[config.mk]
export PLATFORM = asap7
export DESIGN_NAME = pattern_generator
export DESIGN_NICKNAME = d
export VERILOG_FILES = /design/src/rtl/pattern_generator_pkg.sv /design/src/rtl/pattern_generator_ram.sv /design/src/rtl/pattern_generator.sv
export SDC_FILE = /design/constraint.sdc
export NUM_CORES = 1
export LEC_CHECK = 0
export BUFFER_PORTS_ARGS = -buffer_cell BUFx2_ASAP7_75t_R
export CAP_MARGIN = 20
export CORE_MARGIN = 1.5
export CORE_UTILIZATION = 60
export CORNER = BC
export CTS_BUF_LIST = BUFx4_ASAP7_75t_R
export DETAILED_ROUTE_END_ITERATION = 6
export GPL_ROUTABILITY_DRIVEN = 0
export HOLD_SLACK_MARGIN = 6.0
export PLACE_DENSITY = 0.82
export SLEW_MARGIN = 20
export SYNTH_ARGS = -nofsm -noshare
export SYNTH_HDL_FRONTEND = slang
export SYNTH_SLANG_ARGS = --single-unit
[constraint.sdc]
# times in ps, capacitances in fF
create_clock -name clk -period 420 [get_ports clk]
set_clock_uncertainty 5 [all_clocks]
set_input_delay 84 -clock clk [delete_from_list [all_inputs] [get_ports clk]]
set_output_delay 84 -clock clk [all_outputs]
set_load 2 [all_outputs]
[src/rtl/pattern_generator_pkg.sv]
// Shared configuration for the pattern generator: default channel count, FSM
// state encodings and the default sample period derived from the system clock.
package pattern_generator_pkg;

  localparam int PG_CHANNEL_COUNT = 8;
  localparam int PG_CLOCK_FREQ    = 50_000_000;
  localparam int PG_SAMPLE_RATE   = 1_000;

  localparam logic [1:0] PG_IDLE = 2'd0;
  localparam logic [1:0] PG_LOAD = 2'd1;
  localparam logic [1:0] PG_RUN  = 2'd2;

  function automatic int pg_bit_period(input int clock_freq, input int sample_rate);
    return clock_freq / sample_rate;
  endfunction

  localparam int PG_BIT_PERIOD = pg_bit_period(PG_CLOCK_FREQ, PG_SAMPLE_RATE);

endpackage

[src/rtl/pattern_generator_ram.sv]
// Pattern storage: one write port, one registered read port. A read and a write
// to the same address in one cycle return the old word.
module pattern_ram
  import pattern_generator_pkg::*;
#(
  parameter int DEPTH = 64,
  parameter int WIDTH = PG_CHANNEL_COUNT,
  localparam int AW   = $clog2(DEPTH)
) (
  input  logic             clk_i,
  input  logic             wr_en_i,
  input  logic [AW-1:0]    wr_addr_i,
  input  logic [WIDTH-1:0] wr_data_i,
  input  logic             rd_en_i,
  input  logic [AW-1:0]    rd_addr_i,
  output logic [WIDTH-1:0] rd_data_o
);

  logic [WIDTH-1:0] mem_q [DEPTH];
  logic [WIDTH-1:0] rd_data_q;

  // Both updates in one block: the read sees the array before this edge's write.
  always_ff @(posedge clk_i) begin
    if (wr_en_i) mem_q[wr_addr_i] <= wr_data_i;
    if (rd_en_i) rd_data_q <= mem_q[rd_addr_i];
  end

  assign rd_data_o = rd_data_q;

endmodule

[src/rtl/pattern_generator.sv]
// Plays a stored multi-channel pattern onto chan_out, one sample per BIT_PERIOD
// clocks, one-shot or looped. Define PATTERN_SYNC_OUT_EN to add the sync_out port.
module pattern_generator
  import pattern_generator_pkg::*;
#(
  parameter int CHANNEL_COUNT = PG_CHANNEL_COUNT,
  parameter int PATTERN_LEN   = 64,
  parameter int BIT_PERIOD    = PG_BIT_PERIOD,
  localparam int AW           = $clog2(PATTERN_LEN),
  localparam int CW           = $clog2(BIT_PERIOD)
) (
  input  logic                     clk,
  input  logic                     reset,
  input  logic                     start,
  input  logic                     stop,
  input  logic                     loop_en,
  input  logic                     pat_wr_en,
  input  logic [AW-1:0]            pat_wr_addr,
  input  logic [CHANNEL_COUNT-1:0] pat_wr_data,
  output logic [CHANNEL_COUNT-1:0] chan_out,
  output logic                     busy,
  output logic                     done,
  output logic [AW-1:0]            sample_idx,
`ifdef PATTERN_SYNC_OUT_EN
  output logic                     sync_out,
`endif
  output logic [1:0]               fsm_state
);

  localparam logic [CW-1:0] CNT_PRE  = CW'(BIT_PERIOD - 2);
  localparam logic [CW-1:0] CNT_LAST = CW'(BIT_PERIOD - 1);
  localparam logic [AW-1:0] IDX_LAST = AW'(PATTERN_LEN - 1);

  logic [1:0]               state_q, state_d;
  logic [CW-1:0]            cnt_q, cnt_d;
  logic [AW-1:0]            idx_q, idx_d;
  logic [CHANNEL_COUNT-1:0] chan_q, chan_d;
  logic                     done_q, done_d;
  logic                     rd_en;
  logic [AW-1:0]            rd_addr;
  logic [CHANNEL_COUNT-1:0] rd_data;

  pattern_ram #(
    .DEPTH(PATTERN_LEN),
    .WIDTH(CHANNEL_COUNT)
  ) u_ram (
    .clk_i     (clk),
    .wr_en_i   (pat_wr_en),
    .wr_addr_i (pat_wr_addr),
    .wr_data_i (pat_wr_data),
    .rd_en_i   (rd_en),
    .rd_addr_i (rd_addr),
    .rd_data_o (rd_data)
  );

  always_comb begin
    state_d = state_q;
    cnt_d   = cnt_q;
    idx_d   = idx_q;
    chan_d  = chan_q;
    done_d  = 1'b0;
    rd_en   = 1'b0;
    rd_addr = '0;
    case (state_q)
      PG_IDLE: begin
        chan_d = '0;
        idx_d  = '0;
        cnt_d  = '0;
        if (start && !stop) begin
          state_d = PG_LOAD;
          rd_en   = 1'b1;
        end
      end
      PG_LOAD: begin
        if (stop) begin
          state_d = PG_IDLE;
          chan_d  = '0;
        end else begin
          state_d = PG_RUN;
          chan_d  = rd_data;
          idx_d   = '0;
          cnt_d   = '0;
        end
      end
      PG_RUN: begin
        if (stop) begin
          state_d = PG_IDLE;
          chan_d  = '0;
          idx_d   = '0;
          cnt_d   = '0;
        end else begin
          // Prefetch one clock early so the next sample lands with no gap.
          if (cnt_q == CNT_PRE) begin
            rd_en   = 1'b1;
            rd_addr = idx_q + 1'b1;
          end
          if (cnt_q == CNT_LAST) begin
            cnt_d = '0;
            if (idx_q == IDX_LAST && !loop_en) begin
              state_d = PG_IDLE;
              chan_d  = '0;
              idx_d   = '0;
              done_d  = 1'b1;
            end else begin
              chan_d = rd_data;
              idx_d  = idx_q + 1'b1;
            end
          end else begin
            cnt_d = cnt_q + 1'b1;
          end
        end
      end
      default: begin
        state_d = PG_IDLE;
        chan_d  = '0;
        idx_d   = '0;
        cnt_d   = '0;
      end
    endcase
  end

  always_ff @(posedge clk) begin
    if (reset) begin
      state_q <= PG_IDLE;
      cnt_q   <= '0;
      idx_q   <= '0;
      chan_q  <= '0;
      done_q  <= 1'b0;
    end else begin
      state_q <= state_d;
      cnt_q   <= cnt_d;
      idx_q   <= idx_d;
      chan_q  <= chan_d;
      done_q  <= done_d;
    end
  end

`ifdef PATTERN_SYNC_OUT_EN
  logic sync_q;

  // Marks sample 0 of every pass, registered in step with chan_out.
  always_ff @(posedge clk) begin
    if (reset) sync_q <= 1'b0;
    else       sync_q <= (state_d == PG_RUN) && (idx_d == '0);
  end

  assign sync_out = sync_q;
`endif

  assign chan_out   = chan_q;
  assign busy       = (state_q != PG_IDLE);
  assign done       = done_q;
  assign sample_idx = idx_q;
  assign fsm_state  = state_q;

endmodule

[asap7_excerpts/config.mk]
# Some lines of asap7/config.mk
# The design's config.mk overrides what is set with ?=.
export DONT_USE_CELLS          = *x1p*_ASAP7* *xp*_ASAP7*
export DONT_USE_CELLS          += SDF* ICG*
export IO_PLACER_H             ?= M4
export IO_PLACER_V             ?= M5
export PLACE_DENSITY ?= 0.60
export MIN_ROUTING_LAYER       ?= M2
export MIN_CLK_ROUTING_LAYER   ?= M4
export MAX_ROUTING_LAYER       ?= M7
[asap7_excerpts/tech.lef]
# Some lines of asap7/lef/asap7_tech_1x_201209.lef
LAYER M1
  TYPE ROUTING ;
  DIRECTION VERTICAL ;
  PITCH 0.036 ;
  WIDTH 0.018 ;
END M1
LAYER M2
  TYPE ROUTING ;
  DIRECTION HORIZONTAL ;
  WIDTH 0.018 ;
  PITCH 0.045 0.036 ;
END M2
LAYER M3
  TYPE ROUTING ;
  DIRECTION VERTICAL ;
  PITCH 0.036 ;
  WIDTH 0.018 ;
END M3
LAYER M4
  TYPE ROUTING ;
  DIRECTION HORIZONTAL ;
  PITCH 0.048 ;
  WIDTH 0.024 ;
END M4
LAYER M5
  TYPE ROUTING ;
  DIRECTION VERTICAL ;
  PITCH 0.048 ;
  WIDTH 0.024 ;
END M5
LAYER M6
  TYPE ROUTING ;
  DIRECTION HORIZONTAL ;
  PITCH 0.064 ;
  WIDTH 0.032 ;
END M6
LAYER M7
  TYPE ROUTING ;
  DIRECTION VERTICAL ;
  PITCH 0.064 ;
  WIDTH 0.032 ;
  TYPE ROUTING ;
  DIRECTION VERTICAL ;
END M7
# Some lines of asap7/lef/asap7sc7p5t_28_R_1x_220121a.lef
SITE asap7sc7p5t
  CLASS CORE ;
  SIZE 0.054 BY 0.270 ;
END asap7sc7p5t
[asap7_excerpts/setRC.tcl]
# Some lines of asap7/setRC.tcl
# kohm/um and fF/um, for estimates until the routed wires are extracted.
set_layer_rc -layer M2 -resistance 4.62311E-02 -capacitance 1.84542E-01
set_layer_rc -layer M3 -resistance 3.63251E-02 -capacitance 1.53955E-01
set_layer_rc -layer M4 -resistance 2.03083E-02 -capacitance 1.89434E-01
set_layer_rc -layer M5 -resistance 1.93005E-02 -capacitance 1.71593E-01
set_layer_rc -layer M6 -resistance 1.18619E-02 -capacitance 1.76146E-01
set_layer_rc -layer M7 -resistance 1.25311E-02 -capacitance 1.47030E-01
set_wire_rc -signal -resistance 3.23151E-02 -capacitance 1.73323E-01
set_wire_rc -clock -resistance 5.13971E-02 -capacitance 1.44549E-01
[asap7_excerpts/cells.lib]
/* Parts of the Liberty data used for synthesis and timing (excerpt, values as in the source).
   Cells: for some kinds of gate, the type with the most total area after synthesis of the first
   run. Some cells of the worst setup path after layout of the first run are included. Some of that
   path's arcs have their delay table, with only the index points near the path's slews and loads.
   Of an arc's conditions, only those that set its delay on the path are kept. Units and nominal
   conditions, the same in each file, are given once. Other cells, attributes and tables are
   omitted. */
/* asap7/lib/NLDM/asap7sc7p5t_AO_RVT_FF_nldm_211120.lib.gz */
library (asap7sc7p5t_AO_RVT_FF_nldm_211120) {
  delay_model : table_lookup;
  capacitive_load_unit (1,ff);
  leakage_power_unit : "1pW";
  time_unit : "1ps";
  voltage_unit : "1V";
  nom_temperature : 0;
  nom_voltage : 0.77;
  operating_conditions (PVT_0P77V_0C) {
    process : 1;
    temperature : 0;
    voltage : 0.77;
  }
  lu_table_template (delay_template_7x7_x1) {
    variable_1 : input_net_transition;
    variable_2 : total_output_net_capacitance;
  }
  cell (AO21x1_ASAP7_75t_R) {
    area : 0.08748;
    leakage_power () {
      value : 82.0151;
    }
    pin (Y) {
      direction : output;
      function : "(A1 * A2) + (B)";
    }
    pin (A1) {
      direction : input;
      capacitance : 0.620008;
      rise_capacitance : 0.620008;
      fall_capacitance : 0.611597;
    }
    pin (A2) {
      direction : input;
      capacitance : 0.634173;
      rise_capacitance : 0.634173;
      fall_capacitance : 0.634001;
    }
    pin (B) {
      direction : input;
      capacitance : 0.634463;
      rise_capacitance : 0.626818;
      fall_capacitance : 0.634463;
    }
  }
  cell (AOI21x1_ASAP7_75t_R) {
    area : 0.11664;
    pin (Y) {
      direction : output;
      function : "(!A1 * !B) + (!A2 * !B)";
      timing () {
        related_pin : "A1";
        timing_sense : negative_unate;
        timing_type : combinational;
        cell_fall (delay_template_7x7_x1) {
          index_1 ("10, 20");
          index_2 ("2.88, 5.76, 11.52");
          values ( \
            "12.1756, 17.986, 29.4438", \
            "15.1407, 21.0177, 32.4802" \
          );
        }
      }
    }
    pin (A1) {
      direction : input;
      capacitance : 1.23979;
      rise_capacitance : 1.22328;
      fall_capacitance : 1.23979;
    }
    pin (A2) {
      direction : input;
      capacitance : 1.08977;
      rise_capacitance : 1.08884;
      fall_capacitance : 1.08977;
    }
    pin (B) {
      direction : input;
      capacitance : 1.24162;
      rise_capacitance : 1.24162;
      fall_capacitance : 1.23913;
    }
  }
}
/* asap7/lib/NLDM/asap7sc7p5t_INVBUF_RVT_FF_nldm_220122.lib.gz */
library (asap7sc7p5t_INVBUF_RVT_FF_nldm_211120) {
  lu_table_template (delay_template_7x7_x1) {
    variable_1 : input_net_transition;
    variable_2 : total_output_net_capacitance;
  }
  cell (BUFx3_ASAP7_75t_R) {
    area : 0.08748;
    pin (Y) {
      direction : output;
      function : "A";
      timing () {
        related_pin : "A";
        timing_sense : positive_unate;
        timing_type : combinational;
        cell_rise (delay_template_7x7_x1) {
          index_1 ("5, 10, 20, 40");
          index_2 ("11.52, 23.04, 46.08");
          values ( \
            "21.4832, 31.7658, 52.1587", \
            "22.9715, 33.2555, 53.6453", \
            "25.6585, 35.9459, 56.3511", \
            "29.4169, 39.6587, 60.0748" \
          );
        }
      }
    }
    pin (A) {
      direction : input;
      capacitance : 0.693513;
      rise_capacitance : 0.693366;
      fall_capacitance : 0.693513;
    }
  }
}
/* asap7/lib/NLDM/asap7sc7p5t_OA_RVT_FF_nldm_211120.lib.gz */
library (asap7sc7p5t_OA_RVT_FF_nldm_211120) {
  lu_table_template (delay_template_7x7_x1) {
    variable_1 : input_net_transition;
    variable_2 : total_output_net_capacitance;
  }
  cell (OA21x2_ASAP7_75t_R) {
    area : 0.10206;
    leakage_power () {
      value : 118.393;
    }
    pin (Y) {
      direction : output;
      function : "(A1 * B) + (A2 * B)";
      timing () {
        related_pin : "B";
        timing_sense : positive_unate;
        timing_type : combinational;
        when : "(A1 * !A2)";
        cell_rise (delay_template_7x7_x1) {
          index_1 ("5, 10, 20");
          index_2 ("1.44, 2.88");
          values ( \
            "16.2206, 18.7715", \
            "17.1387, 19.688", \
            "18.9316, 21.4773" \
          );
        }
      }
    }
    pin (A1) {
      direction : input;
      capacitance : 0.618357;
      rise_capacitance : 0.61012;
      fall_capacitance : 0.618357;
    }
    pin (A2) {
      direction : input;
      capacitance : 0.64849;
      rise_capacitance : 0.64849;
      fall_capacitance : 0.648421;
    }
    pin (B) {
      direction : input;
      capacitance : 0.636321;
      rise_capacitance : 0.636321;
      fall_capacitance : 0.629252;
    }
  }
}
/* asap7/lib/NLDM/asap7sc7p5t_SIMPLE_RVT_FF_nldm_211120.lib.gz */
library (asap7sc7p5t_SIMPLE_RVT_FF_nldm_250407) {
  lu_table_template (delay_template_7x7) {
    variable_1 : input_net_transition;
    variable_2 : total_output_net_capacitance;
  }
  cell (NAND2x1_ASAP7_75t_R) {
    area : 0.08748;
    pin (Y) {
      direction : output;
      function : "(!A) + (!B)";
      timing () {
        related_pin : "A";
        timing_sense : negative_unate;
        timing_type : combinational;
        cell_rise (delay_template_7x7) {
          index_1 ("40, 80, 160");
          index_2 ("1.44, 2.88");
          values ( \
            "19.5726, 24.8797", \
            "26.6672, 33.6571", \
            "37.2873, 46.4897" \
          );
        }
      }
    }
    pin (A) {
      direction : input;
      capacitance : 1.07898;
      rise_capacitance : 1.07898;
      fall_capacitance : 1.04531;
    }
    pin (B) {
      direction : input;
      capacitance : 1.08055;
      rise_capacitance : 1.07894;
      fall_capacitance : 1.08055;
    }
  }
  cell (OR3x1_ASAP7_75t_R) {
    area : 0.08748;
    pin (Y) {
      direction : output;
      function : "(A) + (B) + (C)";
      timing () {
        related_pin : "C";
        timing_sense : positive_unate;
        timing_type : combinational;
        cell_rise (delay_template_7x7) {
          index_1 ("5, 10");
          index_2 ("0.72, 1.44, 2.88");
          values ( \
            "10.8984, 13.0172, 16.9539", \
            "12.4113, 14.5187, 18.4588" \
          );
        }
      }
    }
    pin (A) {
      direction : input;
      capacitance : 0.653695;
      rise_capacitance : 0.653695;
      fall_capacitance : 0.652467;
    }
    pin (B) {
      direction : input;
      capacitance : 0.613187;
      rise_capacitance : 0.60146;
      fall_capacitance : 0.613187;
    }
    pin (C) {
      direction : input;
      capacitance : 0.646268;
      rise_capacitance : 0.633163;
      fall_capacitance : 0.646268;
    }
  }
  cell (OR4x2_ASAP7_75t_R) {
    area : 0.11664;
    pin (Y) {
      direction : output;
      function : "(A) + (B) + (C) + (D)";
      timing () {
        related_pin : "B";
        timing_sense : positive_unate;
        timing_type : combinational;
        cell_fall (delay_template_7x7) {
          index_1 ("20, 40");
          index_2 ("1.44, 2.88");
          values ( \
            "32.9434, 36.2135", \
            "37.3771, 40.6596" \
          );
        }
      }
    }
    pin (A) {
      direction : input;
      capacitance : 0.656953;
      rise_capacitance : 0.656953;
      fall_capacitance : 0.655805;
    }
    pin (B) {
      direction : input;
      capacitance : 0.61397;
      rise_capacitance : 0.602273;
      fall_capacitance : 0.61397;
    }
    pin (C) {
      direction : input;
      capacitance : 0.611683;
      rise_capacitance : 0.599487;
      fall_capacitance : 0.611683;
    }
    pin (D) {
      direction : input;
      capacitance : 0.629715;
      rise_capacitance : 0.616013;
      fall_capacitance : 0.629715;
    }
  }
}
/* asap7/lib/NLDM/asap7sc7p5t_SEQ_RVT_FF_nldm_220123.lib */
library (asap7sc7p5t_SEQ_RVT_FF_nldm_220123) {
  lu_table_template (delay_template_7x7) {
    variable_1 : input_net_transition;
    variable_2 : total_output_net_capacitance;
  }
  cell (DFFHQNx1_ASAP7_75t_R) {
    area : 0.2916;
    leakage_power () {
      value : 150.698;
    }
    pin (QN) {
      direction : output;
      function : "IQN";
      timing () {
        related_pin : "CLK";
        timing_sense : non_unate;
        timing_type : rising_edge;
        cell_fall (delay_template_7x7) {
          index_1 ("10, 20, 40");
          index_2 ("2.88, 5.76, 11.52");
          values ( \
            "43.095, 51.954, 66.7169", \
            "45.8049, 54.6668, 69.46", \
            "49.7248, 58.5865, 73.3693" \
          );
        }
      }
    }
    pin (CLK) {
      direction : input;
      capacitance : 0.52201;
      rise_capacitance : 0.517449;
      fall_capacitance : 0.52201;
    }
    pin (D) {
      direction : input;
      capacitance : 0.62135;
      rise_capacitance : 0.62135;
      fall_capacitance : 0.619256;
    }
    ff (IQN,IQNN) {
      clocked_on : "CLK";
      next_state : "!D";
    }
  }
}
* Word level (Yosys, flattened, before mapping) *
Memories as Yosys holds them, arrays and structs flattened. A register that Yosys moved wholly into a read port is not among the register bits.
Cells that the tools add are included.

cells by class
  add/subtract/negate cells = 2
  equality and inequality tests = 9
  mux-type cells = 30
  bitwise operators = 2
  reduce and logical (&&, ||, !) cells = 9

operator list
  cell                                                 count
  2-to-1 mux 16 bit                                    3
  2-to-1 mux 6 bit                                     7
  equality test 16 bit, second input constant          2
  2-to-1 mux 8 bit                                     4
  case mux 16 bit (2 select lines)                     1
  adder 16 x 1 -> 16 bit, second input constant        1
  case mux 8 bit (2 select lines)                      1
  case mux 6 bit (2 select lines)                      1
  2-to-1 mux 2 bit                                     5
  adder 6 x 1 -> 6 bit, second input constant          1
  equality test 6 bit, second input constant           1
  2-to-1 mux 1 bit                                     6
  != test 3 bit, second input constant                 2
  case mux 2 bit (3 select lines)                      1
  != test 2 bit, second input constant                 2
  OR reduction 4 bit                                   1
  AND reduction 3 bit                                  1
  equality test 2 x 1 -> 1 bit, second input constant  1
  equality test 2 bit, second input constant           1
  logical AND 1 bit                                    2
  zero test 1 bit                                      2
  zero test 2 bit                                      1
  NOT 1 bit                                            2
  case mux 1 bit (2 select lines)                      1
  2 further kinds                                      2

storage, ports and cells
  flip-flop bits (word level) = 33
  RAM bits = 512
  output and inout bits = 18
  memories kept = 1

memories
  memory       words  width  rd ports  clocked after Yosys merged registers in  wr ports  line                         RTL
  u_ram.mem_q  64     8      1         1                                        1         pattern_generator_ram.sv:19  logic [WIDTH-1:0] mem_q [DEPTH];

* Depth between registers and ports, before layout *
Gate-level depths: netlist of the first run.

  word-level depth = 6
  depth in mapped cells = 15
  gate-level depth less buffers = 10

* Modules after synthesis *
From an unflattened synthesis of the first run, not the netlist that was laid out.

second synthesis, totals
  cell total of the unflattened synthesis = 3006
  area total of the unflattened synthesis = 383.410 um2

by module, submodules not included
  module             times used  cells an instance  area an instance (um2)
  pattern_ram        1           2799               357.545
  pattern_generator  1           207                25.865

* Worst setup path before layout of the first run *
OpenSTA, ideal clock, no wires.

  kind = input -> register
  start point = in stop
  end point = reg u_ram.rd_data_q[1] (netlist: u_ram.rd_data_o[1]) (read register of u_ram.mem_q)
  library setup time = 10.6 ps
  arrival = 308.9 ps
  required time = 404.4 ps
  path slack = 95.6 ps
  stages = 13
  path through = INVx1 > AND3x4 > BUFx6f > AND2x2 > AND3x1 > BUFx3 > BUFx4f > AO21x1 > AO22x1 > OA21x2 > NAND2x1 > OA211x2 > OR4x2

between the ends
  cells in the longest elaborated chain, start to end = 4
  elaborated cells on any way between the ends = 7
  classes of those cells = 5 x mux; 2 x reduce/logical

RTL lines
  item                             line                         RTL
  start, declared                  pattern_generator.sv:15      input logic stop,
  zero test 1 bit                  pattern_generator.sv:69      if (start && !stop) begin
  logical AND 1 bit                pattern_generator.sv:69
  2-to-1 mux 1 bit                 pattern_generator.sv:69
  case mux 1 bit (2 select lines)  pattern_generator.sv:64      case (state_q)
  end, declared                    pattern_generator_ram.sv:20  logic [WIDTH-1:0] rd_data_q;

Several ways; a longest one is shown, not always the timed one.
A chain may end at the register's enable or synchronous reset.

* Final worst setup path of the first run *
  start point = reg idx_q[1] (netlist: sample_idx[1])
  end point = reg u_ram.rd_data_q[5] (netlist: u_ram.rd_data_o[5]) (read register of u_ram.mem_q)

between the ends
  cells in the longest elaborated chain, start to end = 4

RTL lines
  item                    line                      RTL
  start, declared         pattern_generator.sv:36   logic [AW-1:0] idx_q, idx_d;
  start signal, assigned  pattern_generator.sv:132  idx_q <= idx_d;
  adder 6 x 1 -> 6 bit    pattern_generator.sv:95   rd_addr = idx_q + 1'b1;
  2-to-1 mux 6 bit        pattern_generator.sv:93   if (cnt_q == CNT_PRE) begin
  2-to-1 mux 6 bit        pattern_generator.sv:86   if (stop) begin
  2-to-1 mux 6 bit        pattern_generator.sv:64

No other way between the ends.

* Use of the excerpt's cells after synthesis of the first run *
cells by type
  cell type         count  area of all instances (um2)
  DFFHQNx1          553    161.255
  OA21x2            479    48.887
  AO21x1            418    36.567
  NAND2x1           319    27.906
  OR3x1             76     6.648
  AOI21x1           30     3.499
  BUFx3             21     1.837
  OR4x2             9      1.050
  other types (38)  986    89.332
  all cells         2891   376.980

* Cell delays on the worst setup path of the routed design of the first run *
Extracted parasitics: loads include the wires, and delays are computed at the effective capacitance, not at the whole load.

launch
  kind = register -> register
  clock arrival at the launching flip-flop = 81.9 ps

arcs
  cell type  arc        transitions   wire delay to the input (ps)  input transition (ps)  load (fF)  arc delay (ps)
  DFFHQNx1   CLK to QN  rise to fall  0.0                           14.4                   10.37      64.3
  OR3x1      B to Y     fall to fall  1.0                           63.7                   12.37      58.2
  NAND2x1    A to Y     fall to rise  1.1                           70.1                   1.51       25.2
  BUFx3      A to Y     rise to rise  0.1                           26.8                   35.92      39.9
  OR4x1      C to Y     rise to rise  14.8                          94.1                   0.95       23.1
  BUFx3      A to Y     rise to rise  0.1                           9.7                    25.83      29.8
  OA21x2     A2 to Y    rise to rise  8.9                           65.9                   0.74       25.0
  OA21x2     B to Y     rise to rise  0.1                           8.1                    0.78       15.6
  OA21x2     B to Y     rise to rise  0.1                           9.3                    0.89       16.0
  OR3x1      C to Y     rise to rise  0.1                           8.7                    2.03       15.5
  AOI21x1    A1 to Y    rise to fall  0.4                           15.6                   2.98       13.9
  OR4x2      B to Y     fall to fall  0.6                           31.7                   0.86       34.2

at the end point
  arrival = 469.9 ps
  required time = 492.0 ps
  path slack = 22.1 ps

==> summary.txt, run 1 <==
Status
  – Status: finished, final reports clean

Logic synthesis
  – Syn_area_per_cell: 0.1304 um2
  – Sequential element share of the synthesized area: 0.4278
  – Yosys reg bits: 553
  – Synth top area cells: DFFHQNx1, OA21x2, AO21x1, NAND2x1, NOR2x1
  – Synth warnings: 1
  – Top-area cell type share of the netlist area: 0.4278
  – Gate count of the mapped netlist: 2891
  – Net Count, Synth: 2911
  – Fraction of registers with async set/reset: 0
  – Netlist cell types: 46
  – Mapped cell area: 377.0 um2
  – Synth Flop Type: DFFHQNx1
  – Leading area contributor after synthesis: DFFHQNx1

STA
  – Setup TNS: 0 ps
  – Max-slew violations: 0
  – Final hold viol count: 0
  – Tcrit/Tclk final: 0.9475
  – Max-slew headroom: 0.2519
  – RSZ-0062 raised after global routing: false
  – Period minus WS final: 397.9 ps
  – Setup Viol. Count Final: 0
  – F_max: 2.513 GHz
  – Worst-margin pin slew: 239.4 ps
  – Worst Setup Slack, final: 22.07 ps

Final layout
  – Most frequent cells in the layout: DFFHQNx1, OA21x2, AO21x1
  – Post-layout instance area: 383.6 um2
  – Final Util: 0.6176
  – Nets: 2830
  – # diodes: 0
  – Fraction of layout cells with a size suffix above 1: 0.3340
  – Most common cell after layout, fill and taps aside: DFFHQNx1
  – Area Overhead vs Synth: 1.748%

Worst setup path
  – R2R cell count: 11
  – Most frequent CP cell: OA21x2
  – Crit path to: u_ram.rd_data_o[5]
  – CP startpoint: sample_idx[1]
  – Worst path required time: 492 ps
  – Capturing point of the worst reg2reg path: u_ram.rd_data_o[5]
  – Crit end category: flip-flop
  – WP data arrival: 470 ps
  – Critical path class: reg2reg
  – CP Cell Sequence: OR3x1 -> NAND2x1 -> BUFx3 -> OR4x1 -> BUFx3 -> OA21x2 -> OA21x2 -> OA21x2 -> OR3x1 -> AOI21x1 -> OR4x2
  – R2R Path Start: sample_idx[1]
  – R2r setup slk: 22 ps
  – Crit-path slowest cell: DFFHQNx1
  – Top fanout value on the critical path: 38
  – Crit-path max cell delay: 64 ps
  – Setup crit start kind: flip-flop

Detailed routing
  – Vias per cell: 8.559
  – DRC viols: 0
  – 1st-iter DRT viols: 582
  – WL M3: 4003 um
  – M2 WL: 2934 um
  – M4 Wirelength: 1270 um
  – Antenna-violating nets left: 0
  – Wirelength, routed: 8447 um
  – Pre-antenna DRT Iters: 5
  – Via Count: 26071
  – Routed wire per std cell: 2.773 um

Power and ir drop
  – P_leak: 0.2556 uW
  – Peak supply drop: 0.003257 V
  – Pwr dens: 13260 nW/um2

Clock network
  – Clock-pin slew on the worst setup and hold paths: 14 ps
  – CTS max path bufs: 3
  – CTS Root Cell: BUFx4
  – H-tree depth: 3
  – CTS buffer count: 93
  – TritonCTS clock tree: done
  – Clock Latency Late Sink: 83 ps
  – Clock sink count: 553

Global route
  – Vias in the first global route: 23388
  – GRT Resource Usage Total: 0.1254
  – Remaining Overflow, GRT: 0
  – Pin count of the biggest net entering global routing: 65
  – Global-route wire length before repair: 12820 um

Die
  – Core footprint: 621.1 um2
  – I/O pin count: 38
  – Die ar.: 787.6 um2
  – Die Y: 28.07 um
  – Initial Utilization: 0.6070
  – Die Width: 28.07 um
  – FP Rows: 92

Min path
  – Hold path startpoint: reset
  – Min-Delay Path Class: in2reg

Place
  – Place WS: 32.29 ps
  – Post-DP HPWL: 5460 um
  – Port Buf Inserts: 37
  – DP Area: 369.4 um2

Flow run
  – MaxCap Viol Count: 0
final cells by class:
cell class | count | area (um2)
tap | 184 | 5.365
inverter | 56 | 2.566
fill | 3074 | 237.5
sequential | 553 | 161.3
clock buffer | 126 | 12.86
timing repair buffer | 75 | 6.532
clock inverter | 21 | 1.254
multi-input combinational | 2031 | 193.7
cells in the mapped netlist (14+ instances only):
library cell / count
AND2x2: 134
OR4x1: 17
AO21x1: 418
INVx1: 51
DFFHQNx1: 553
OA211x2: 37
OA21x2: 479
AOI21x1: 30
BUFx2: 219
AND4x1: 14
NAND2x1: 319
BUFx3: 21
AO221x1: 15
OR2x2: 24
OA222x2: 15
OR3x1: 76
OAI21x1: 17
NOR2x1: 283
AND3x1: 86
logic make-up after synthesis:
| group | share of synthesized area |
|---|---|
| buffers and inverters | 0.05836 |
| DFF | 0.4278 |
| and+or+nand+nor | 0.2312 |
| xor gates and xnor gates | 0.003442 |
| AOI/OAI and AO/OA | 0.2792 |
report_power, final:
| group | switching (uW) | internal (uW) | total, uW |
|---|---|---|---|
| clock network | 726 | 721 | 1450 |
| logic | 333 | 569 | 902 |
| registers | 235 | 2500 | 2740 |
layer usage:
| metal | track usage | part of all wire | up-vias |
|---|---|---|---|
| M1 | - | - | 9726 |
| M2 | 0.2936 | 0.35 | 14192 |
| M3 | 0.2477 | 0.47 | 1931 |
| M4 | 0.04476 | 0.15 | 212 |
| M5 | 0.02766 | 0.027 | 10 |
| M6 | 0 | 0.0015 | 0 |
| M7 | 0 | 0 | - |
what timing repair did:
item / 4_1_cts / 5_1_grt
gates resized for setup: 0 / 0
endpoints found under the setup margin: 0 / 0
hold buffers: 1 / 0
hold endpoints to repair: 1 / 0
setup buffers: 0 / 0
sequential cells by signal, indices dropped and copies added (netlist names):
| register | cells |
|---|---|
| chan_out | 8 |
| cnt_q | 16 |
| done | 1 |
| fsm_state | 2 |
| sample_idx | 6 |
| u_ram.mem_q | 512 |
| u_ram.rd_data_o | 8 |
worst min path at each step:
stage                     depth (start not counted)            endpoint  slack, ps
final                                             3           cnt_q[13]         18
after CTS                                         3           cnt_q[13]         12
after global routing                              3           cnt_q[13]         11
after detailed placement                          2  u_ram.mem_q[53][1]         39
after floorplan                                   2  u_ram.mem_q[13][3]         38
after global placement                            2   u_ram.mem_q[6][5]         39
stage by stage:
step	total power [uW]	std cells	hold slack [ps]
CTS	5077	3046	12.37
global route	5203	3046	11.20
detailed placement	3691	2898	39.13
floorplan	3604	2891	37.95
finish	5087	3046	17.52
global placement	3675	2898	39.09
worst max-delay path, delay by kind of cell, from the launching register on:
family,cells,cell delay [ps]
buf+inv,2,70
flops,1,64
compound gates,4,70
simple gates,5,156
No activity file was read; power rests on OpenSTA's default activity.
==> run 2, diff against run 1 <==
--- a/config.mk
+++ b/config.mk
@@ -15,7 +15,9 @@
 export GPL_ROUTABILITY_DRIVEN = 0
 export HOLD_SLACK_MARGIN = 6.0
 export PLACE_DENSITY = 0.82
-export SLEW_MARGIN = 20
+export SLEW_MARGIN = 30
 export SYNTH_ARGS = -nofsm -noshare
 export SYNTH_HDL_FRONTEND = slang
+export SYNTH_HIERARCHICAL = 1
+export SYNTH_MINIMUM_KEEP_SIZE = 0
 export SYNTH_SLANG_ARGS = --single-unit
==> run 2 against run 1 <==
  * Count of clock-buffer cells in the layout unchanged
  * Largest cell class unchanged
  * Critical endpoint is now u_ram/rd_data_o[2]
  * Final cell count increased by 5.7%
  * Clock power about the same
  * Routed wire length decreased by 0.77%
  * Sequential cell count unchanged
  * Combinational power increased by 2.3%
  * Cell area increased by 2.1%
  * Die area increased by 1.5%
  * Worst setup slack got worse by 2.5 ps
  * Critical path depth increased by 1
  * Hold slack improved by 4.8 ps
==> summary.txt, run 2 <==
Detailed routing
  – DRC viols: 0
  – Vias per cell: 8.242
  – Via Count: 26530
  – Antenna-violating nets left: 0
  – Routed wire per std cell: 2.604 um
  – Wirelength, routed: 8382 um
  – Pre-antenna DRT Iters: 5
  – 1st-iter DRT viols: 771

Global route
  – Pin count of the biggest net entering global routing: 65
  – Remaining Overflow, GRT: 0
  – GRT Resource Usage Total: 0.1228
  – Vias in the first global route: 23369
  – Global-route wire length before repair: 12680 um

Clock network
  – Postcts setup bufs: 0
  – Clock sink count: 553
  – Clock Latency Late Sink: 80 ps
  – Post-cts sizing count: 0
  – CTS Hold Bufs: 0
  – H-tree depth: 3
  – TritonCTS clock tree: done
  – CTS Root Cell: BUFx4
  – Clock-pin slew on the worst setup and hold paths: 13 ps
  – CTS buffer count: 92
  – CTS max path bufs: 3

Logic synthesis
  – Mapped cell area: 383.4 um2
  – Fraction of registers with async set/reset: 0
  – Yosys reg bits: 553
  – Synth Flop Type: DFFHQNx1
  – Synth top area cells: DFFHQNx1, AO21x1, NAND2x1, NOR2x1, OA21x2
  – Gate count of the mapped netlist: 3006
  – Commonest cells post-synth: DFFHQNx1, AO21x1, NAND2x1
  – Top-area cell type share of the netlist area: 0.4206
  – Most frequent cell after synthesis: DFFHQNx1
  – Syn_area_per_cell: 0.1275 um2
  – Sequential element share of the synthesized area: 0.4206
  – Netlist cell types: 40
  – Net Count, Synth: 3026
  – Leading area contributor after synthesis: DFFHQNx1
  – Synth warnings: 33

Die
  – Die Y: 28.28 um
  – Core footprint: 633.2 um2
  – Die ar.: 799.6 um2
  – I/O pin count: 38
  – Die Width: 28.28 um
  – FP Rows: 93
  – Initial Utilization: 0.6055

Final layout
  – Biggest register: u_ram/mem_q
  – Nets: 2957
  – Fin cells: 3219
  – Area Overhead vs Synth: 2.160%
  – Largest registers: u_ram/mem_q: 512 flops, cnt_q: 16 flops
  – Fraction of layout cells with a size suffix above 1: 0.2746
  – # diodes: 0
  – Most frequent cells in the layout: DFFHQNx1, AO21x1, NAND2x1
  – Max reg flops: 512
  – Most common cell after layout, fill and taps aside: DFFHQNx1

Status
  – Status: finished, final reports clean

Worst setup path
  – WP data arrival: 471 ps
  – CP startpoint: cnt_q[6]
  – Top fanout value on the critical path: 62
  – Worst path required time: 490 ps
  – Critical path class: reg2reg
  – R2R Path Start: cnt_q[6]
  – Setup crit start kind: flip-flop
  – Crit end category: flip-flop

STA
  – Period minus WS final: 400.4 ps
  – Setup TNS: 0 ps
  – Tcrit/Tclk final: 0.9533
  – Fin Hold WS: 22.34 ps
  – RSZ-0062 raised after global routing: false
  – Max-slew headroom: 0.2990
  – Setup Viol. Count Final: 0
  – Worst-margin pin slew: 224.3 ps
  – Max-slew violations: 0
  – F_max: 2.497 GHz
  – Final hold viol count: 0

Power and ir drop
  – P_leak: 0.2497 uW
  – Peak supply drop: 0.003524 V
  – Pwr dens: 13060 nW/um2

Place
  – Cell total after placement: 3074
  – Post-DP HPWL: 5519 um
  – Port Buf Inserts: 37

Min path
  – Hold path startpoint: reset
  – Min-Delay Path Class: in2reg

Flow run
  – MaxCap Viol Count: 0
run 2: cell count changes after synthesis, moves of 17 or more:
| cell | change |
|---|---|
| INVx1 | +196 |
| AND2x2 | -87 |
| OR3x1 | -48 |
| NOR2x1 | +34 |
| NAND2x1 | +45 |
| OA21x2 | -251 |
| AND3x1 | +26 |
| AO221x1 | +17 |
| OR2x2 | +31 |
| OA211x2 | +161 |
| OAI21x1 | +27 |
| AOI21x1 | -30 |
run 2: worst paths after layout:
check | end | slack [ps] | cells past startpoint
max | u_ram/rd_data_o[2] | 20 | 12
min | sample_idx[4] | 22 | 3
max reg2reg | u_ram/rd_data_o[2] | 20 | 12
min reg2reg | u_ram/mem_q[62][6] | 40 | 2
run 2: layer usage:
| metal | vias to the layer above | wire length (um) | share of wire | track usage |
|---|---|---|---|---|
| M1 | 9971 | - | - | - |
| M2 | 14204 | 3001 | 0.36 | 0.2926 |
| M3 | 2131 | 4016 | 0.48 | 0.2454 |
| M4 | 220 | 1124 | 0.13 | 0.03585 |
| M5 | 4 | 233 | 0.028 | 0.02499 |
| M6 | 0 | 6 | 0.00072 | 0 |
| M7 | - | 0 | 0 | 0 |
run 2: logic make-up after synthesis:
kind of cell           Yosys count  synth area share
AND/OR/NAND/NOR                978            0.2263
XOR/XNOR                         7          0.002928
buffers and inverters          504           0.08427
AO/OA/AOI/OAI                  964            0.2660
flip-flops                     553            0.4206
run 2: stage by stage:
stage | instance area [um2] | util | worst slack, ps | total power [uW]
3_5_place_dp | 377.2 | 0.5956 | 32.70 | 3729
6_report | 391.7 | 0.6186 | 19.60 | 5115
3_3_place_gp | 377.2 | 0.5956 | 31.19 | 3713
2_1_floorplan | 383.4 | - | 73.36 | 3631
5_1_grt | 391.7 | 0.6186 | 19.59 | 5235
4_1_cts | 391.1 | 0.6176 | 36.60 | 5103
run 2: where the power goes:
group / switching (uW) / internal (uW) / total, uW
clock network: 709 / 719 / 1430
registers: 246 / 2520 / 2760
logic: 376 / 547 / 923
total: 1330 / 3780 / 5110
run 2: worst max-delay path: stages (launching register included):
cell	delay, ps
DFFHQNx1	43
INVx1	14
AND4x1	37
AND5x1	37
AND4x2	34
OA21x2	23
BUFx6f	22
OR2x2	29
OA211x2	20
AOI211x1	9
OR3x1	29
OA211x2	30
OA222x2	23
run 2: area by class of cell:
cell class	count	area (um2)
clock buffers	126	12.86
well taps	233	6.794
repair buffers	93	8.938
clock inverters	17	1.035
flip-flops and latches	553	161.3
fillers	3197	241.5
inverters	248	10.88
multi-input cells	1949	189.9
==> run 3, diff against run 2 <==
--- a/config.mk
+++ b/config.mk
@@ -5,16 +5,17 @@
 export SDC_FILE = /design/constraint.sdc
 export NUM_CORES = 1
 export LEC_CHECK = 0
+export ABC_AREA = 1
 export BUFFER_PORTS_ARGS = -buffer_cell BUFx2_ASAP7_75t_R
 export CAP_MARGIN = 20
 export CORE_MARGIN = 1.5
-export CORE_UTILIZATION = 60
+export CORE_UTILIZATION = 34
 export CORNER = BC
 export CTS_BUF_LIST = BUFx4_ASAP7_75t_R
 export DETAILED_ROUTE_END_ITERATION = 6
 export GPL_ROUTABILITY_DRIVEN = 0
 export HOLD_SLACK_MARGIN = 6.0
-export PLACE_DENSITY = 0.82
+export PLACE_DENSITY = 0.54
 export SLEW_MARGIN = 30
 export SYNTH_ARGS = -nofsm -noshare
 export SYNTH_HDL_FRONTEND = slang
==> run 3 against run 2 <==
  * First-iteration DRC count down 39%
  * Routed wire length up 20%
  * Clock power grew 13%
  * Critical path depth is 2 higher
  * Cell area increased by 9.2%
  * Largest cell class unchanged
  * Hold slack lost 5.0 ps
  * Critical endpoint is now u_ram/rd_data_o[5]
  * Global-route usage down 4.0 points
==> summary.txt, run 3 <==
Clock network
  – Clock-pin slew on the worst setup and hold paths: 13 ps
  – TritonCTS clock tree: done
  – H-tree depth: 3
  – Clock Latency Late Sink: 83 ps
  – CTS Hold Bufs: 1
  – Post-cts sizing count: 0
  – Postcts setup bufs: 0
  – Clock sink count: 553
  – CTS buffer count: 99
  – CTS max path bufs: 3
  – CTS Root Cell: BUFx4

Global route
  – Pin count of the biggest net entering global routing: 46
  – M4 usage: 0.02124
  – Grt peak-use layer: M2
  – M2 usage: 0.2155
  – GRT Resource Usage Total: 0.08274
  – Vias in the first global route: 23535
  – Grt M3 use: 0.1544
  – Global-route wire length before repair: 14660 um
  – Remaining Overflow, GRT: 0

Logic synthesis
  – Commonest cells post-synth: NOR2x1, DFFHQNx1, AO21x1
  – Top-area cell type share of the netlist area: 0.3908
  – Gate count of the mapped netlist: 3394
  – Synth warnings: 33
  – Sequential element share of the synthesized area: 0.3908
  – Most frequent cell after synthesis: NOR2x1
  – Netlist cell types: 32
  – Synth Flop Type: DFFHQNx1
  – Syn_area_per_cell: 0.1216 um2
  – Leading area contributor after synthesis: DFFHQNx1
  – Synth top area cells: DFFHQNx1, NOR2x1, AO21x1, NAND2x1, AOI21x1
  – Mapped cell area: 412.7 um2
  – Yosys reg bits: 553
  – Fraction of registers with async set/reset: 0
  – Net Count, Synth: 3414

Worst setup path
  – Top fanout value on the critical path: 12
  – Crit-path max cell delay: 54 ps
  – Bufs and invs on worst path: 2
  – Delay-heaviest family, CP: simple AND/OR/NAND/NOR gates
  – Setup crit start kind: flip-flop
  – CP Cell Sequence: NOR2x2 -> NAND2x1 -> NOR3x1 -> NAND2x1 -> NOR3x2 -> INVx3 -> BUFx3 -> AOI21x1 -> AOI21x1 -> NAND2x1 -> NAND2x1 -> AOI21x1 -> AOI21x1 -> AOI21x1
  – Crit-path slowest cell: DFFHQNx1
  – WP data arrival: 455 ps
  – Critical path class: reg2reg
  – Worst path required time: 494 ps
  – Crit end category: flip-flop
  – Most frequent CP cell: AOI21x1

Detailed routing
  – Vias per cell: 7.378
  – DRC viols: 0
  – 1st-iter DRT viols: 468
  – M4 Wirelength: 784 um
  – Pre-antenna DRT Iters: 4
  – Via Count: 27666
  – M2 WL: 4590 um
  – Antenna-violating nets left: 0
  – Routed wire per std cell: 2.677 um
  – Wirelength, routed: 10040 um
  – WL M3: 4488 um

Die
  – Die ar.: 1432 um2
  – Initial Utilization: 0.3434
  – FP Rows: 128
  – Die Width: 37.84 um
  – Core footprint: 1202 um2
  – Die Y: 37.84 um
  – I/O pin count: 38

Final layout
  – Largest registers: u_ram/mem_q: 512 flops, cnt_q: 16 flops
  – Max reg flops: 512
  – Most frequent cells in the layout: NOR2x1, DFFHQNx1, AO21x1
  – Final Util: 0.3557
  – Biggest register: u_ram/mem_q
  – Fraction of layout cells with a size suffix above 1: 0.1648
  – # diodes: 0
  – Nets: 3384
  – Area Overhead vs Synth: 3.604%
  – Fill cell count: 5912
  – Most common cell after layout, fill and taps aside: NOR2x1

STA
  – Max-slew violations: 0
  – Worst-margin pin slew: 178.0 ps
  – RSZ-0062 raised after global routing: false
  – Period minus WS final: 381.0 ps
  – F_max: 2.625 GHz
  – Setup Viol. Count Final: 0
  – Tcrit/Tclk final: 0.9070
  – Max-slew headroom: 0.4437
  – Final hold viol count: 0
  – Setup TNS: 0 ps

Min path
  – Min-Delay Path Class: in2reg

Flow run
  – MaxCap Viol Count: 0

Power and ir drop
  – P_leak: 0.2731 uW
  – Power, Total: 4923 uW
  – Peak supply drop: 0.002439 V
  – Pwr dens: 11510 nW/um2

Status
  – Status: finished, final reports clean

Place
  – Port Buf Inserts: 37
  – Post-DP HPWL: 6440 um
## run 3: area by class of cell
cell class / count / area [um2] / share of cell area
Multi-Input combinational cell: 2183 / 211.1 / 0.4938
Sequential cell: 553 / 161.3 / 0.3772
Inverter: 415 / 18.66 / 0.04365
Clock buffer: 151 / 15.41 / 0.03605
Timing Repair Buffer: 112 / 10.88 / 0.02544
Tap cell: 321 / 9.360 / 0.02189
Clock inverter: 15 / 0.8748 / 0.002046
## run 3: logic make-up (layout without fill, tap and decap cells)
family	Yosys count	in the layout	synth area share
compound gates	1196	1196	0.2949
simple gates	978	978	0.2125
buf+inv	658	693	0.09836
flops	553	553	0.3908
xor+xnor	9	9	0.003498
## run 3: through the flow
step | worst slack (ps) | cells | instance area (um2) | hold WS [ps]
after global routing | 23.33 | 3750 | 427.5 | 6.067
after detailed placement | 38.72 | 3583 | 411.2 | 39.43
final | 39.04 | 3750 | 427.5 | 17.33
after CTS | 40.70 | 3750 | 427.5 | 7.615
after floorplan | 117.1 | 3394 | 412.7 | 37.70
after global placement | 41.57 | 3583 | 411.2 | 39.39
## run 3: final timing paths
| path | end | startpoint | cells after the start | slack [ps] |
|---|---|---|---|---|
| min reg2reg | u_ram/mem_q[9][3] | u_ram/mem_q[9][3] | 2 | 40 |
| max | u_ram/rd_data_o[5] | cnt_q[8] | 14 | 39 |
| max reg2reg | u_ram/rd_data_o[5] | cnt_q[8] | 14 | 39 |
| min | u_ram/mem_q[60][1] | pat_wr_data[1] | 2 | 17 |
## run 3: metal layers
| layer | share of wire | up-vias |
|---|---|---|
| M1 | - | 10780 |
| M2 | 0.46 | 15567 |
| M3 | 0.45 | 1164 |
| M4 | 0.078 | 155 |
| M5 | 0.018 | 0 |
| M6 | 0 | 0 |
| M7 | 0 | - |
## run 3: report_power, final
part | total [uW] | switching, uW | internal [uW]
registers | 2540 | 125 | 2410
clock network | 1610 | 755 | 855
logic | 776 | 413 | 363
total | 4920 | 1290 | 3630
